$ cat src/rtl/apb_master_bridge.sv
// apb_master_bridge: single processor request port fanned out to NUM_SLV APB slaves by address decode.
// Latency: zero-wait transfer gives done 3 cycles after req is sampled; decode error gives done the next cycle.
// Backpressure: selected PReady stretches ACCESS up to TIMEOUT cycles, then aborts; req is ignored while busy.
module apb_master_bridge #(
    parameter int ADDR_W  = 16,
    parameter int DATA_W  = 8,
    parameter int NUM_SLV = 2,
    parameter int TIMEOUT = 15
) (
    input  logic                      sysclk,
    input  logic                      reset,
    input  logic                      req,
    input  logic [ADDR_W-1:0]         address,
    input  logic [DATA_W-1:0]         writeData,
    input  logic                      we,
    output logic [DATA_W-1:0]         readData,
    output logic                      done,
    output logic                      err,
    output logic                      busy,
    output logic [ADDR_W-1:0]         PAddr,
    output logic [NUM_SLV-1:0]        PSelx,
    output logic                      PEnable,
    output logic                      PWrite,
    output logic [DATA_W-1:0]         PWData,
    input  logic [NUM_SLV*DATA_W-1:0] PRData,
    input  logic [NUM_SLV-1:0]        PReady,
    input  logic [NUM_SLV-1:0]        PSlvErr
);

    localparam int SEL_W = (NUM_SLV > 1) ? $clog2(NUM_SLV) : 1;
    localparam int CNT_W = $clog2(TIMEOUT + 1);

    // Slave count widened by one bit so indices beyond a non-power-of-two count compare correctly.
    localparam logic [SEL_W:0]   NUM_SLV_L = (SEL_W + 1)'(NUM_SLV);
    localparam logic [CNT_W-1:0] WAIT_LAST = CNT_W'(TIMEOUT - 1);

    localparam logic [1:0] ST_IDLE   = 2'd0;
    localparam logic [1:0] ST_SETUP  = 2'd1;
    localparam logic [1:0] ST_ACCESS = 2'd2;

    logic [1:0]         state_q,   state_d;
    logic [ADDR_W-1:0]  paddr_q,   paddr_d;
    logic [DATA_W-1:0]  pwdata_q,  pwdata_d;
    logic               pwrite_q,  pwrite_d;
    logic [NUM_SLV-1:0] psel_q,    psel_d;
    logic               penable_q, penable_d;
    logic [DATA_W-1:0]  rdata_q,   rdata_d;
    logic               done_q,    done_d;
    logic               err_q,     err_d;
    logic               busy_q,    busy_d;
    logic [CNT_W-1:0]   wait_q,    wait_d;

    logic [SEL_W-1:0]   slv_idx;
    logic               slv_ok;
    logic [NUM_SLV-1:0] slv_onehot;
    logic               sel_rdy;
    logic               sel_err;
    logic [DATA_W-1:0]  lane_dat;

    // Top address bits pick the slave; out-of-range indices become a decode error.
    assign slv_idx    = address[ADDR_W-1 -: SEL_W];
    assign slv_ok     = ({1'b0, slv_idx} < NUM_SLV_L);
    assign slv_onehot = NUM_SLV'(1) << slv_idx;

    // Only the selected slave's handshake counts; PSelx is one-hot so a mask suffices.
    assign sel_rdy = |(PReady & psel_q);
    assign sel_err = |(PSlvErr & psel_q);

    // AND-OR read-data mux keyed by the registered one-hot select.
    always_comb begin
        lane_dat = '0;
        for (int i = 0; i < NUM_SLV; i++) begin
            if (psel_q[i]) begin
                lane_dat = lane_dat | PRData[i*DATA_W +: DATA_W];
            end
        end
    end

    // Next-state logic for the IDLE -> SETUP -> ACCESS transfer sequence.
    always_comb begin
        state_d   = state_q;
        paddr_d   = paddr_q;
        pwdata_d  = pwdata_q;
        pwrite_d  = pwrite_q;
        psel_d    = psel_q;
        penable_d = penable_q;
        rdata_d   = rdata_q;
        busy_d    = busy_q;
        wait_d    = wait_q;
        done_d    = 1'b0;
        err_d     = 1'b0;

        case (state_q)
            ST_IDLE: begin
                if (req) begin
                    paddr_d  = address;
                    pwdata_d = writeData;
                    pwrite_d = we;
                    if (slv_ok) begin
                        state_d   = ST_SETUP;
                        psel_d    = slv_onehot;
                        penable_d = 1'b0;
                        busy_d    = 1'b1;
                        wait_d    = '0;
                    end else begin
                        // Nothing goes on the bus; report the failure straight away.
                        done_d = 1'b1;
                        err_d  = 1'b1;
                        busy_d = 1'b0;
                    end
                end
            end
            ST_SETUP: begin
                state_d   = ST_ACCESS;
                penable_d = 1'b1;
            end
            ST_ACCESS: begin
                if (sel_rdy) begin
                    state_d   = ST_IDLE;
                    psel_d    = '0;
                    penable_d = 1'b0;
                    busy_d    = 1'b0;
                    done_d    = 1'b1;
                    err_d     = sel_err;
                    // Read data is kept even on a slave error so software can inspect it.
                    if (!pwrite_q) begin
                        rdata_d = lane_dat;
                    end
                end else if (wait_q == WAIT_LAST) begin
                    state_d   = ST_IDLE;
                    psel_d    = '0;
                    penable_d = 1'b0;
                    busy_d    = 1'b0;
                    done_d    = 1'b1;
                    err_d     = 1'b1;
                    if (!pwrite_q) begin
                        rdata_d = '0;
                    end
                end else begin
                    wait_d = wait_q + CNT_W'(1);
                end
            end
            default: begin
                state_d   = ST_IDLE;
                psel_d    = '0;
                penable_d = 1'b0;
                busy_d    = 1'b0;
            end
        endcase
    end

    // State and output registers with synchronous reset; a reset mid-transfer drops the result.
    always_ff @(posedge sysclk) begin
        if (reset) begin
            state_q   <= ST_IDLE;
            paddr_q   <= '0;
            pwdata_q  <= '0;
            pwrite_q  <= 1'b0;
            psel_q    <= '0;
            penable_q <= 1'b0;
            rdata_q   <= '0;
            done_q    <= 1'b0;
            err_q     <= 1'b0;
            busy_q    <= 1'b0;
            wait_q    <= '0;
        end else begin
            state_q   <= state_d;
            paddr_q   <= paddr_d;
            pwdata_q  <= pwdata_d;
            pwrite_q  <= pwrite_d;
            psel_q    <= psel_d;
            penable_q <= penable_d;
            rdata_q   <= rdata_d;
            done_q    <= done_d;
            err_q     <= err_d;
            busy_q    <= busy_d;
            wait_q    <= wait_d;
        end
    end

    assign readData = rdata_q;
    assign done     = done_q;
    assign err      = err_q;
    assign busy     = busy_q;
    assign PAddr    = paddr_q;
    assign PSelx    = psel_q;
    assign PEnable  = penable_q;
    assign PWrite   = pwrite_q;
    assign PWData   = pwdata_q;

endmodule

$ cat config.mk
export PLATFORM = asap7
export DESIGN_NAME = apb_master_bridge
export DESIGN_NICKNAME = d
export VERILOG_FILES = /design/src/rtl/apb_master_bridge.sv
export SDC_FILE = /design/constraint.sdc
export NUM_CORES = 1
export LEC_CHECK = 0
export ABC_AREA = 1
export BUFFER_PORTS_ARGS = -buffer_cell BUFx3_ASAP7_75t_R
export CAP_MARGIN = 20
export CORE_MARGIN = 0.5
export CORE_UTILIZATION = 51
export CORNER = BC
export CTS_CLUSTER_DIAMETER = 30
export DETAILED_ROUTE_END_ITERATION = 16
export MAX_ROUTING_LAYER = M5
export PLACE_DENSITY = 0.81
export REMOVE_ABC_BUFFERS = 1
export SETUP_SLACK_MARGIN = 5.0
export SKIP_LAST_GASP = 1
export SLEW_MARGIN = 30
export SYNTH_ARGS = -nofsm -noshare
export SYNTH_HDL_FRONTEND = slang
export SYNTH_SLANG_ARGS = --single-unit
$ cat constraint.sdc
# times in ps, capacitances in fF
create_clock -name sysclk -period 170 [get_ports sysclk]
set_input_delay 25.5 -clock sysclk [delete_from_list [all_inputs] [get_ports sysclk]]
set_output_delay 25.5 -clock sysclk [all_outputs]
set_load 5 [all_outputs]
==> impl_metrics.csv, run 1 <==
group,metric,value,unit
run_status,status,"finished clean",
routing,drc,0,
floorplanning,pin_count,87,
routing,wire_per_inst,1.39,µm
global_route,grt_max_degree,31,
power_and_ir_drop,p_comb_share,30.2,%
clocking,root_buffer,"BUFx2",
min_path,min_path_type,"primary input to register",
cells_and_area,nets,413,
timing,min_period,160,ps
worst_setup_path,worst_path_largest_cell_delay,56,ps
global_route,m2_usage,21.0,%
floorplanning,dieHeight,8.87,µm
timing,slew_headroom,78.6,%
worst_setup_path,path_buf_inv,1,
routing,via_count,2413,
cells_and_area,fin_util,71.8,%
power_and_ir_drop,pwr-share-clk,23.3,%
clocking,clk_pin_slew,29,ps
yosys,yosysSeqAreaShare,40.6,%
power_and_ir_drop,switching_share,30.1,%
power_and_ir_drop,p_switching,282,µW
worst_setup_path,critPathKind,"register to register",
worst_setup_path,startpoint,"wait_q[0]$_SDFFE_PP0P_",
min_path,hold_start,"reset",
worst_setup_path,startpoint_type,"register",
yosys,ys_types,27,
routing,routed_wl,590,µm
worst_setup_path,path_cells,"INVx4 > NOR2x2 > NAND2x2 > NAND2x2 > NAND3x2 > AOI21x1 > NOR2x2",
global_route,track_usage,12.8,%
timing,max_freq,6250,MHz
clocking,htree_levels,2,
clocking,cts_inserted_buffers,5,
power_and_ir_drop,vdd_drop_max,0.00476,V
global_route,grt_pass1_vias,2498,
clocking,tritoncts,"built",
global_route,grt.busiest_layer,"M2",
worst_setup_path,end_kind,"register",
floorplanning,core,61.3,µm²
power_and_ir_drop,p_leak,27.9,nW
timing,tightest_slew,68.4,ps
worst_setup_path,r2r_start,"wait_q[0]$_SDFFE_PP0P_",
global_route,gr-usage-m4,4.19,%
clocking,cts_sinks,44,
routing,vias_per_cell,5.69,
worst_setup_path,worst_r2r_path_depth,7,
timing,drv_slew,0,
timing,finalHoldViolations,0,
power_and_ir_drop,power.internal,653,µW
worst_setup_path,cp.depth,7,
place,portBuffers,86,
worst_setup_path,cp.required,202,ps
worst_setup_path,cp_max_fo,8,
timing,post-route-period-util,94.2,%
cells_and_area,areaGrowthSynthToFinish,39.2,%
yosys,ys_warn_count,1,
timing,setup_viol,0,
timing,rsz0062_at_grt,"true",
power_and_ir_drop,power.total,935,µW
clocking,clockBufferDepth,2,
routing,drtPass1Iterations,2,
worst_setup_path,critPathArrivalTime,192,ps
worst_setup_path,path_delay_family,"simple AND/OR/NAND/NOR gates",
cells_and_area,final_area,44.0,µm²
floorplanning,start_util,51.6,%
routing,drt_iter0_drc,19,
place,dp_slack,6.77,ps
timing,clock-skew-final,3.05,ps
clocking,clock_latency,40,ps
global_route,grt_pass1_wl,1.00,mm
floorplanning,dieWidth,8.87,µm
timing,timing.hold.ws,5.93,ps
floorplanning,fp-row-count,29,
yosys,ys_ff_latch,44,
worst_setup_path,cp_slowest_cell,"DFFHQNx2",
cells_and_area,diodes,0,
place,dpl_cell_area,40.7,µm²
place,hpwlAfterDp,439,µm
min_path,hold_depth,3,
cells_and_area,drive_gt1_share,60.4,%
routing,ant_nets,0,
yosys,postSynthCellCount,242,
yosys,syn_area_per_cell,0.131,µm²
power_and_ir_drop,seq_power_share,46.6,%
place,place_congestion,0.558,
yosys,syn_area,31.6,µm²
floorplanning,die_area,78.7,µm²
run,drv_cap,0,
global_route,gr-usage-m3,19.6,%
global_route,grt_remaining_overflow,0,
timing,layout_setup_ws,9.92,ps
power_and_ir_drop,p_per_area,21200,nW/µm²
[routing by layer]
metal | vias to the layer above | wire length, µm
M3 | 146 | 273
M1 | 1019 | -
M4 | 33 | 68
M6 | 0 | 0
M7 | - | 0
M2 | 1215 | 224
M5 | 0 | 24
[cells in the final DEF (no fill, tap or decap)]
master	instances
AO22x1	9
NOR3x2	1
NAND3x2	1
OAI21x1	15
BUFx6f	2
NAND3x1	1
OAI22x1	1
NAND2x2	2
AO21x1	1
BUFx2	32
BUFx3	100
OA21x2	51
AND3x1	1
NOR2x1	10
OA211x2	1
INVx1	41
INVx3	2
NAND2x1	7
OR4x1	1
AND3x2	1
AND3x4	1
BUFx12	1
DFFHQNx2	2
INVx4	1
AOI21x1	16
AND2x2	3
DFFHQNx1	42
INVx2	8
NOR2x2	12
[power groups by stage]
stage / clock network (mW) / logic (mW) / registers, mW
finish: 0.218 / 0.282 / 0.435
global route: 0.233 / 0.292 / 0.437
CTS: 0.222 / 0.274 / 0.436
detailed placement: 0 / 0.259 / 0.451
global placement: 0 / 0.258 / 0.451
floorplan: 0 / 0.168 / 0.450
[worst reg2reg max path: stages (launching register included)]
cell and delay [ps]:
DFFHQNx2 56, INVx4 10, NOR2x2 10, NAND2x2 11, NAND2x2 12, NAND3x2 25
AOI21x1 19, NOR2x2 9
[through the flow]
step,instances,setup TNS [ps]
floorplan,230,-273
global placement,383,0
detailed placement,383,0
CTS,417,0
global route,424,0
finish,424,0
[synthesized netlist by cell type]
library cell  number  area, µm²
OA21x2            51       5.21
DFFHQNx1          44       12.8
INVx1             43       1.88
AOI21x1           16       1.87
OAI21x1           15       1.75
NOR2x2            12       1.75
NOR2x1            10      0.875
AO22x1             9       1.18
NAND2x1            7      0.612
BUFx2              6      0.437
INVx2              6      0.350
BUFx3              5      0.437
AND2x2             3      0.262
NAND2x2            2      0.292
AND3x1             1     0.0875
AND3x2             1      0.102
AND3x4             1      0.204
AO21x1             1     0.0875
BUFx6f             1      0.146
INVx3              1     0.0729
INVx4              1     0.0875
NAND3x1            1      0.160
NAND3x2            1      0.292
NOR3x2             1      0.292
OA211x2            1      0.117
OAI22x1            1      0.146
OR4x1              1      0.102
[sequential cells by signal (all words and copies together) (netlist names)]
| name | flops |
|---|---|
| PAddr | 16 |
| PSelx | 2 |
| PWData | 8 |
| PWrite | 1 |
| busy | 1 |
| done | 1 |
| err | 1 |
| readData | 8 |
| state_q | 2 |
| wait_q | 4 |
[final timing paths]
kind | to | slack, ps
worst max-delay path | readData[1]$_SDFFE_PP0P_ | 10
worst min-delay path | wait_q[2]$_SDFFE_PP0P_ | 6
worst max register to register | readData[1]$_SDFFE_PP0P_ | 10
worst min register to register | busy$_SDFFE_PP0P_ | 46
[timing repair]
action	CTS	global route
hold buffers	26	0
gates cloned	0	0
setup endpoints to repair	2	15
hold endpoints to repair	30	0
pin swaps	0	1
gates resized for setup	2	2
setup buffers	0	7
[logic make-up (layout without fill, tap and decap cells)]
family	after synthesis	after routing	synth area share, %
compound gates	94	94	32.7
buf+inv	63	187	10.8
flops	44	44	40.6
simple gates	41	41	15.9
[final cells by class]
| cell class | count | area (µm²) |
|---|---|---|
| clock buffers | 7 | 0.671 |
| clock inverters | 1 | 0.0729 |
| flip-flops and latches | 44 | 12.9 |
| fillers | 308 | 17.3 |
| inverters | 51 | 2.42 |
| well taps | 58 | 1.69 |
| repair buffers | 128 | 10.9 |
| multi-input cells | 135 | 15.4 |
Power figures use the tool's default switching activity.
==> inputs of run 2 (changes only) <==
==> constraint.sdc (replaced) <==
# times in ps, capacitances in fF
create_clock -name sysclk -period 170 [get_ports sysclk]
set_input_delay 17 -clock sysclk [delete_from_list [all_inputs] [get_ports sysclk]]
set_output_delay 17 -clock sysclk [all_outputs]
set_load 5 [all_outputs]
==> run 2 against run 1 <==
Effect of this change: worst hold slack worse by 3.8 ps; register-to-register slack hardly changed; critical endpoint is now readData[0]$_SDFFE_PP0P_; largest power group unchanged; final area is 3.3% higher; fmax is 0.34% lower; routed wire length is 13% higher; clock skew is 0.42 ps higher; critical path depth stayed put; via count is 7.1% higher; sequential share of layout area is 0.94 points lower; combinational power is 3% higher.
==> impl_metrics.csv, run 2 (synthesis results as in run 1) <==
group,metric,value,unit
run_status,status,"finished clean",
clocking,clock_latency,40,ps
clocking,clockBufferDepth,2,
routing,ant_nets,0,
floorplanning,die_area,78.7,µm²
cells_and_area,drive_gt1_share,62.5,%
worst_setup_path,critPathArrivalTime,193,ps
cells_and_area,largest_reg_flops,16,
global_route,grt_pass1_vias,2545,
global_route,grt_remaining_overflow,0,
global_route,grt_max_degree,26,
power_and_ir_drop,power.total,949,µW
place,dpl_cell_area,40.7,µm²
global_route,track_usage,14.2,%
worst_setup_path,r2r-end,"readData[0]$_SDFFE_PP0P_",
routing,drt_iter0_drc,28,
global_route,grt_pass1_wl,1.10,mm
worst_setup_path,end_kind,"register",
routing,via_count,2584,
floorplanning,fp-row-count,29,
cells_and_area,final_common_cell,"BUFx3",
timing,post-route-period-util,94.5,%
clocking,cts_sinks,44,
place,place_congestion,0.553,
worst_setup_path,timing.reg2reg.setup_slack,9,ps
routing,vias_per_cell,5.81,
cells_and_area,final_cell_mix,"BUFx3 (95), BUFx2 (58), OA21x2 (51)",
routing,wl_m2,253,µm
worst_setup_path,cp_max_fo,8,
power_and_ir_drop,p_per_area,20900,nW/µm²
cells_and_area,final_area,45.5,µm²
clocking,root_buffer,"BUFx2",
timing,drv_slew,0,
worst_setup_path,cp_slowest_cell,"DFFHQNx1",
power_and_ir_drop,p_leak,28.3,nW
timing,slew_headroom,79.2,%
timing,min_period,161,ps
run,drv_cap,0,
timing,setup_viol,0,
cells_and_area,areaGrowthSynthToFinish,43.8,%
routing,route.m3.wl,316,µm
floorplanning,dieHeight,8.87,µm
worst_setup_path,path_cells,"NOR2x2 > INVx1 > NOR2x1 > NOR2x2 > NOR3x2 > OAI21x1 > NOR2x2",
worst_setup_path,cp_common_cell,"NOR2x2",
floorplanning,dieWidth,8.87,µm
floorplanning,core,61.3,µm²
timing,max_freq,6230,MHz
worst_setup_path,cp.required,202,ps
place,hpwlAfterDp,431,µm
min_path,hold_depth,3,
place,portBuffers,86,
floorplanning,pin_count,87,
min_path,min_path_type,"primary input to register",
timing,setup_tns,0,ps
place,dp_slack,7.51,ps
floorplanning,start_util,51.6,%
clocking,clk_pin_slew,28,ps
routing,drc,0,
clocking,cts_inserted_buffers,5,
timing,tightest_slew,66.5,ps
routing,routed_wl,664,µm
cells_and_area,nets,434,
timing,clock-skew-final,3.47,ps
timing,rsz0062_at_grt,"true",
worst_setup_path,worst_r2r_path_depth,7,
routing,m4_length,72,µm
power_and_ir_drop,vdd_drop_max,0.00482,V
timing,layout_setup_ws,9.37,ps
worst_setup_path,startpoint_type,"register",
worst_setup_path,r2r_start,"wait_q[2]$_SDFFE_PP0P_",
clocking,tritoncts,"built",
timing,finalHoldViolations,0,
worst_setup_path,critPathKind,"register to register",
min_path,hold_start,"PSlvErr[0]",
cells_and_area,diodes,0,
routing,wire_per_inst,1.49,µm
routing,drtPass1Iterations,2,
min_path,min_to,"err$_SDFF_PP0_",
worst_setup_path,worst_path_largest_cell_delay,54,ps
clocking,htree_levels,2,
==> run 2: changes by cell type in the layout (fill, tap and decap cells not counted) <==
| cell | before | now |
|---|---|---|
| BUFx2 | 32 | 58 |
| BUFx3 | 100 | 95 |
==> run 2: worst max-delay path: cells and delay by family, from the launching register on <==
family	cells	cell delay, ps
AO/OA/AOI/OAI	1	15
buffers and inverters	1	10
flip-flops	1	54
AND/OR/NAND/NOR	5	70
==> run 2: worst max path at each step <==
stage	from	endpoint	slack, ps
after global routing	wait_q[0]$_SDFFE_PP0P_	readData[3]$_SDFFE_PP0P_	4
after CTS	PSelx[0]$_SDFFE_PP0P_	PSelx[0]	7
after floorplan	state_q[1]$_SDFFE_PP0P_	PAddr[0]$_SDFFE_PP0P_	-11
after global placement	wait_q[0]$_SDFFE_PP0P_	readData[5]$_SDFFE_PP0P_	9
final	wait_q[2]$_SDFFE_PP0P_	readData[0]$_SDFFE_PP0P_	9
after detailed placement	wait_q[0]$_SDFFE_PP0P_	readData[5]$_SDFFE_PP0P_	8
==> run 2: final cells by class <==
type | instances | area [µm²]
fillers | 304 | 15.8
multi-input cells | 135 | 15.4
flip-flops and latches | 44 | 12.9
repair buffers | 149 | 12.4
inverters | 51 | 2.42
well taps | 58 | 1.69
clock buffers | 7 | 0.671
clock inverters | 1 | 0.0729
==> run 2: timing repair <==
item / 4_1_cts / 5_1_grt
setup buffers: 0 / 2
hold buffers: 51 / 1
endpoints found under the setup margin: 0 / 14
resized for setup: 0 / 4
hold endpoints to repair: 30 / 1
==> run 2: stage by stage <==
step,instances,hold WS [ps],utilization [%]
floorplan,230,11.7,-
global placement,383,31.0,66.4
detailed placement,383,31.4,66.4
CTS,442,0.688,73.7
global route,445,0.464,74.2
finish,445,2.11,74.2
==> run 2: where the power goes <==
part           internal (mW)  switching [mW]  total [mW]
clock                 0.0907           0.130       0.221
combinational          0.144           0.147       0.291
sequential             0.424          0.0128       0.437
total                  0.659           0.290       0.949
==> run 2: routing by layer <==
layer  vias to the layer above  track usage (%)  part of all wire, %
M1                        1061                -                    -
M5                           0             3.37                  3.3
M3                         148             21.6                   48
M7                           -                -                    0
M4                          34             4.72                   11
M6                           0                -                    0
M2                        1341             23.6                   38
==> inputs of run 3 (changes only) <==
--- a/config.mk
+++ b/config.mk
@@ -8,13 +8,16 @@
 export ABC_AREA = 1
 export BUFFER_PORTS_ARGS = -buffer_cell BUFx3_ASAP7_75t_R
 export CAP_MARGIN = 20
+export CELL_PAD_IN_SITES_DETAIL_PLACEMENT = 0
+export CELL_PAD_IN_SITES_GLOBAL_PLACEMENT = 1
 export CORE_MARGIN = 0.5
-export CORE_UTILIZATION = 51
+export CORE_UTILIZATION = 39
 export CORNER = BC
 export CTS_CLUSTER_DIAMETER = 30
 export DETAILED_ROUTE_END_ITERATION = 16
 export MAX_ROUTING_LAYER = M5
-export PLACE_DENSITY = 0.81
+export PLACE_DENSITY_LB_ADDON = 0.1
+export RECOVER_POWER = 25
 export REMOVE_ABC_BUFFERS = 1
 export SETUP_SLACK_MARGIN = 5.0
 export SKIP_LAST_GASP = 1
==> run 3 against run 2 <==
Effect of this change: fmax is 0.14% higher; largest cell class unchanged; clock skew is 0.28 ps lower; sequential cell count stayed put; die area is 27% higher; sequential share of layout area is 0.27 points lower; cell count is 2.0% higher; via count is 2.9% lower; clock power is 31% higher; core utilization is 17 points lower; critical path depth stayed put; critical endpoint is now readData[1]$_SDFFE_PP0P_; final area is 0.83% higher; count of clock-buffer cells in the layout stayed put.
==> impl_metrics.csv, run 3 (synthesis results as in run 1) <==
group,metric,value,unit
routing,drt_iter0_drc,7,
power_and_ir_drop,p_leak,28.4,nW
routing,routed_wl,607,µm
clocking,clk_pin_slew,29,ps
run,drv_cap,0,
cells_and_area,nets,436,
timing,rsz0062_at_grt,"true",
worst_setup_path,cp_max_fo,8,
worst_setup_path,critPathArrivalTime,193,ps
clocking,tritoncts,"built",
clocking,cts_sinks,44,
worst_setup_path,end_kind,"register",
worst_setup_path,cp.required,203,ps
floorplanning,core,79.9,µm²
worst_setup_path,r2r_start,"wait_q[0]$_SDFFE_PP0P_",
routing,via_count,2510,
timing,tightest_slew,71.1,ps
floorplanning,die_area,100,µm²
cells_and_area,final_cell_mix,"BUFx3 (81), BUFx2 (74), OA21x2 (51)",
cells_and_area,drive_gt1_share,62.4,%
cells_and_area,diodes,0,
clocking,cts_inserted_buffers,5,
routing,m4_length,46,µm
timing,drv_slew,0,
floorplanning,dieWidth,10.0,µm
timing,slew_headroom,77.8,%
power_and_ir_drop,p_per_area,22000,nW/µm²
timing,layout_setup_ws,9.59,ps
timing,setup_viol,0,
floorplanning,pin_count,87,
place,place_congestion,0.576,
place,portBuffers,86,
routing,wire_per_inst,1.34,µm
routing,ant_nets,0,
min_path,min_path_type,"primary input to register",
worst_setup_path,timing.reg2reg.setup_slack,10,ps
place,dp_slack,5.45,ps
global_route,grt_pass1_wl,1.03,mm
global_route,grt_remaining_overflow,0,
routing,vias_per_cell,5.53,
cells_and_area,final_common_cell,"BUFx3",
timing,timing.hold.ws,1.77,ps
global_route,grt_max_degree,28,
timing,max_freq,6230,MHz
global_route,track_usage,10.3,%
clocking,clockBufferDepth,2,
floorplanning,start_util,39.6,%
place,hpwlAfterDp,444,µm
worst_setup_path,startpoint_type,"register",
cells_and_area,layout.cells.non_filler,454,
cells_and_area,areaGrowthSynthToFinish,45.0,%
routing,highest_layer,"M5",
min_path,min_to,"err$_SDFF_PP0_",
timing,finalHoldViolations,0,
worst_setup_path,r2r-end,"readData[1]$_SDFFE_PP0P_",
routing,wl_m2,250,µm
clocking,root_buffer,"BUFx2",
power_and_ir_drop,vdd_drop_max,0.00487,V
min_path,hold_depth,3,
worst_setup_path,critPathKind,"register to register",
routing,drtPass1Iterations,2,
run_status,status,"finished clean",
floorplanning,dieHeight,10.0,µm
min_path,hold_start,"PSlvErr[0]",
floorplanning,fp-row-count,33,
clocking,clock_latency,40,ps
global_route,grt_pass1_vias,2468,
routing,drc,0,
timing,clock-skew-final,3.19,ps
cells_and_area,largest_reg_flops,16,
place,dp.cells,394,
worst_setup_path,worst_r2r_path_depth,7,
timing,min_period,160,ps
clocking,htree_levels,2,
timing,post-route-period-util,94.4,%
routing,route.m3.wl,288,µm
==> run 3: cell types whose count changed in the layout (fill, tap and decap cells not counted) <==
| cell | change |
|---|---|
| BUFx2 | +16 |
| BUFx3 | -14 |
| BUFx24 | +1 |
| BUFx6f | -1 |
| DFFHQNx1 | +1 |
| DFFHQNx2 | -1 |
| INVx3 | -1 |
==> run 3: worst max-delay path, stage by stage (launching register included) <==
cell	delay (ps)
DFFHQNx2	56
INVx4	10
NOR2x2	10
NAND2x2	11
NAND2x2	12
NAND3x2	26
AOI21x1	16
NOR2x2	8
==> run 3: cell type report <==
class                      instances  area, µm²
clock buffer                       7       1.04
fill                             490       34.0
inverter                          51       2.42
multi-input combinational        135       15.4
sequential                        44       12.8
tap                               66       1.92
timing repair buffer             151       12.3
==> run 3: report_power, final <==
group | switching (mW) | internal [mW]
clock network | 0.131 | 0.158
registers | 0.0115 | 0.424
logic | 0.144 | 0.140
total | 0.287 | 0.722
==> run 3: worst max-delay path by stage <==
stage / from / end / slack (ps) / cells past startpoint
floorplan: state_q[1]$_SDFFE_PP0P_ / PAddr[0]$_SDFFE_PP0P_ / -11 / 3
CTS: wait_q[0]$_SDFFE_PP0P_ / readData[4]$_SDFFE_PP0P_ / 6 / 7
finish: wait_q[0]$_SDFFE_PP0P_ / readData[1]$_SDFFE_PP0P_ / 10 / 7
global route: wait_q[0]$_SDFFE_PP0P_ / readData[7]$_SDFFE_PP0P_ / 4 / 7
detailed placement: wait_q[0]$_SDFFE_PP0P_ / readData[4]$_SDFFE_PP0P_ / 5 / 7
global placement: wait_q[0]$_SDFFE_PP0P_ / readData[7]$_SDFFE_PP0P_ / 8 / 7
==> run 3: through the flow <==
stage,TNS (ps),total power [mW],util [%],instance area [µm²]
global route,0,1.04,57.4,45.9
CTS,0,1.02,57.5,45.9
global placement,0,0.714,51.5,41.2
finish,0,1.01,57.4,45.9
detailed placement,0,0.714,51.5,41.2
floorplan,-273,0.618,-,30.6
==> run 3: timing repair <==
item                       4_1_cts  5_1_grt
hold endpoints to repair        30        1
setup buffers                    0        1
pin swaps                        0        1
cloned                           0        0
gates resized for setup          2        1
setup endpoints to repair        2        8
hold buffers                    51        1
==> run 3: layer usage <==
layer | vias up | track usage, %
M7 | - | -
M3 | 112 | 15.6
M6 | 0 | -
M2 | 1296 | 17.9
M4 | 38 | 2.88
M1 | 1064 | -
M5 | 0 | 2.31
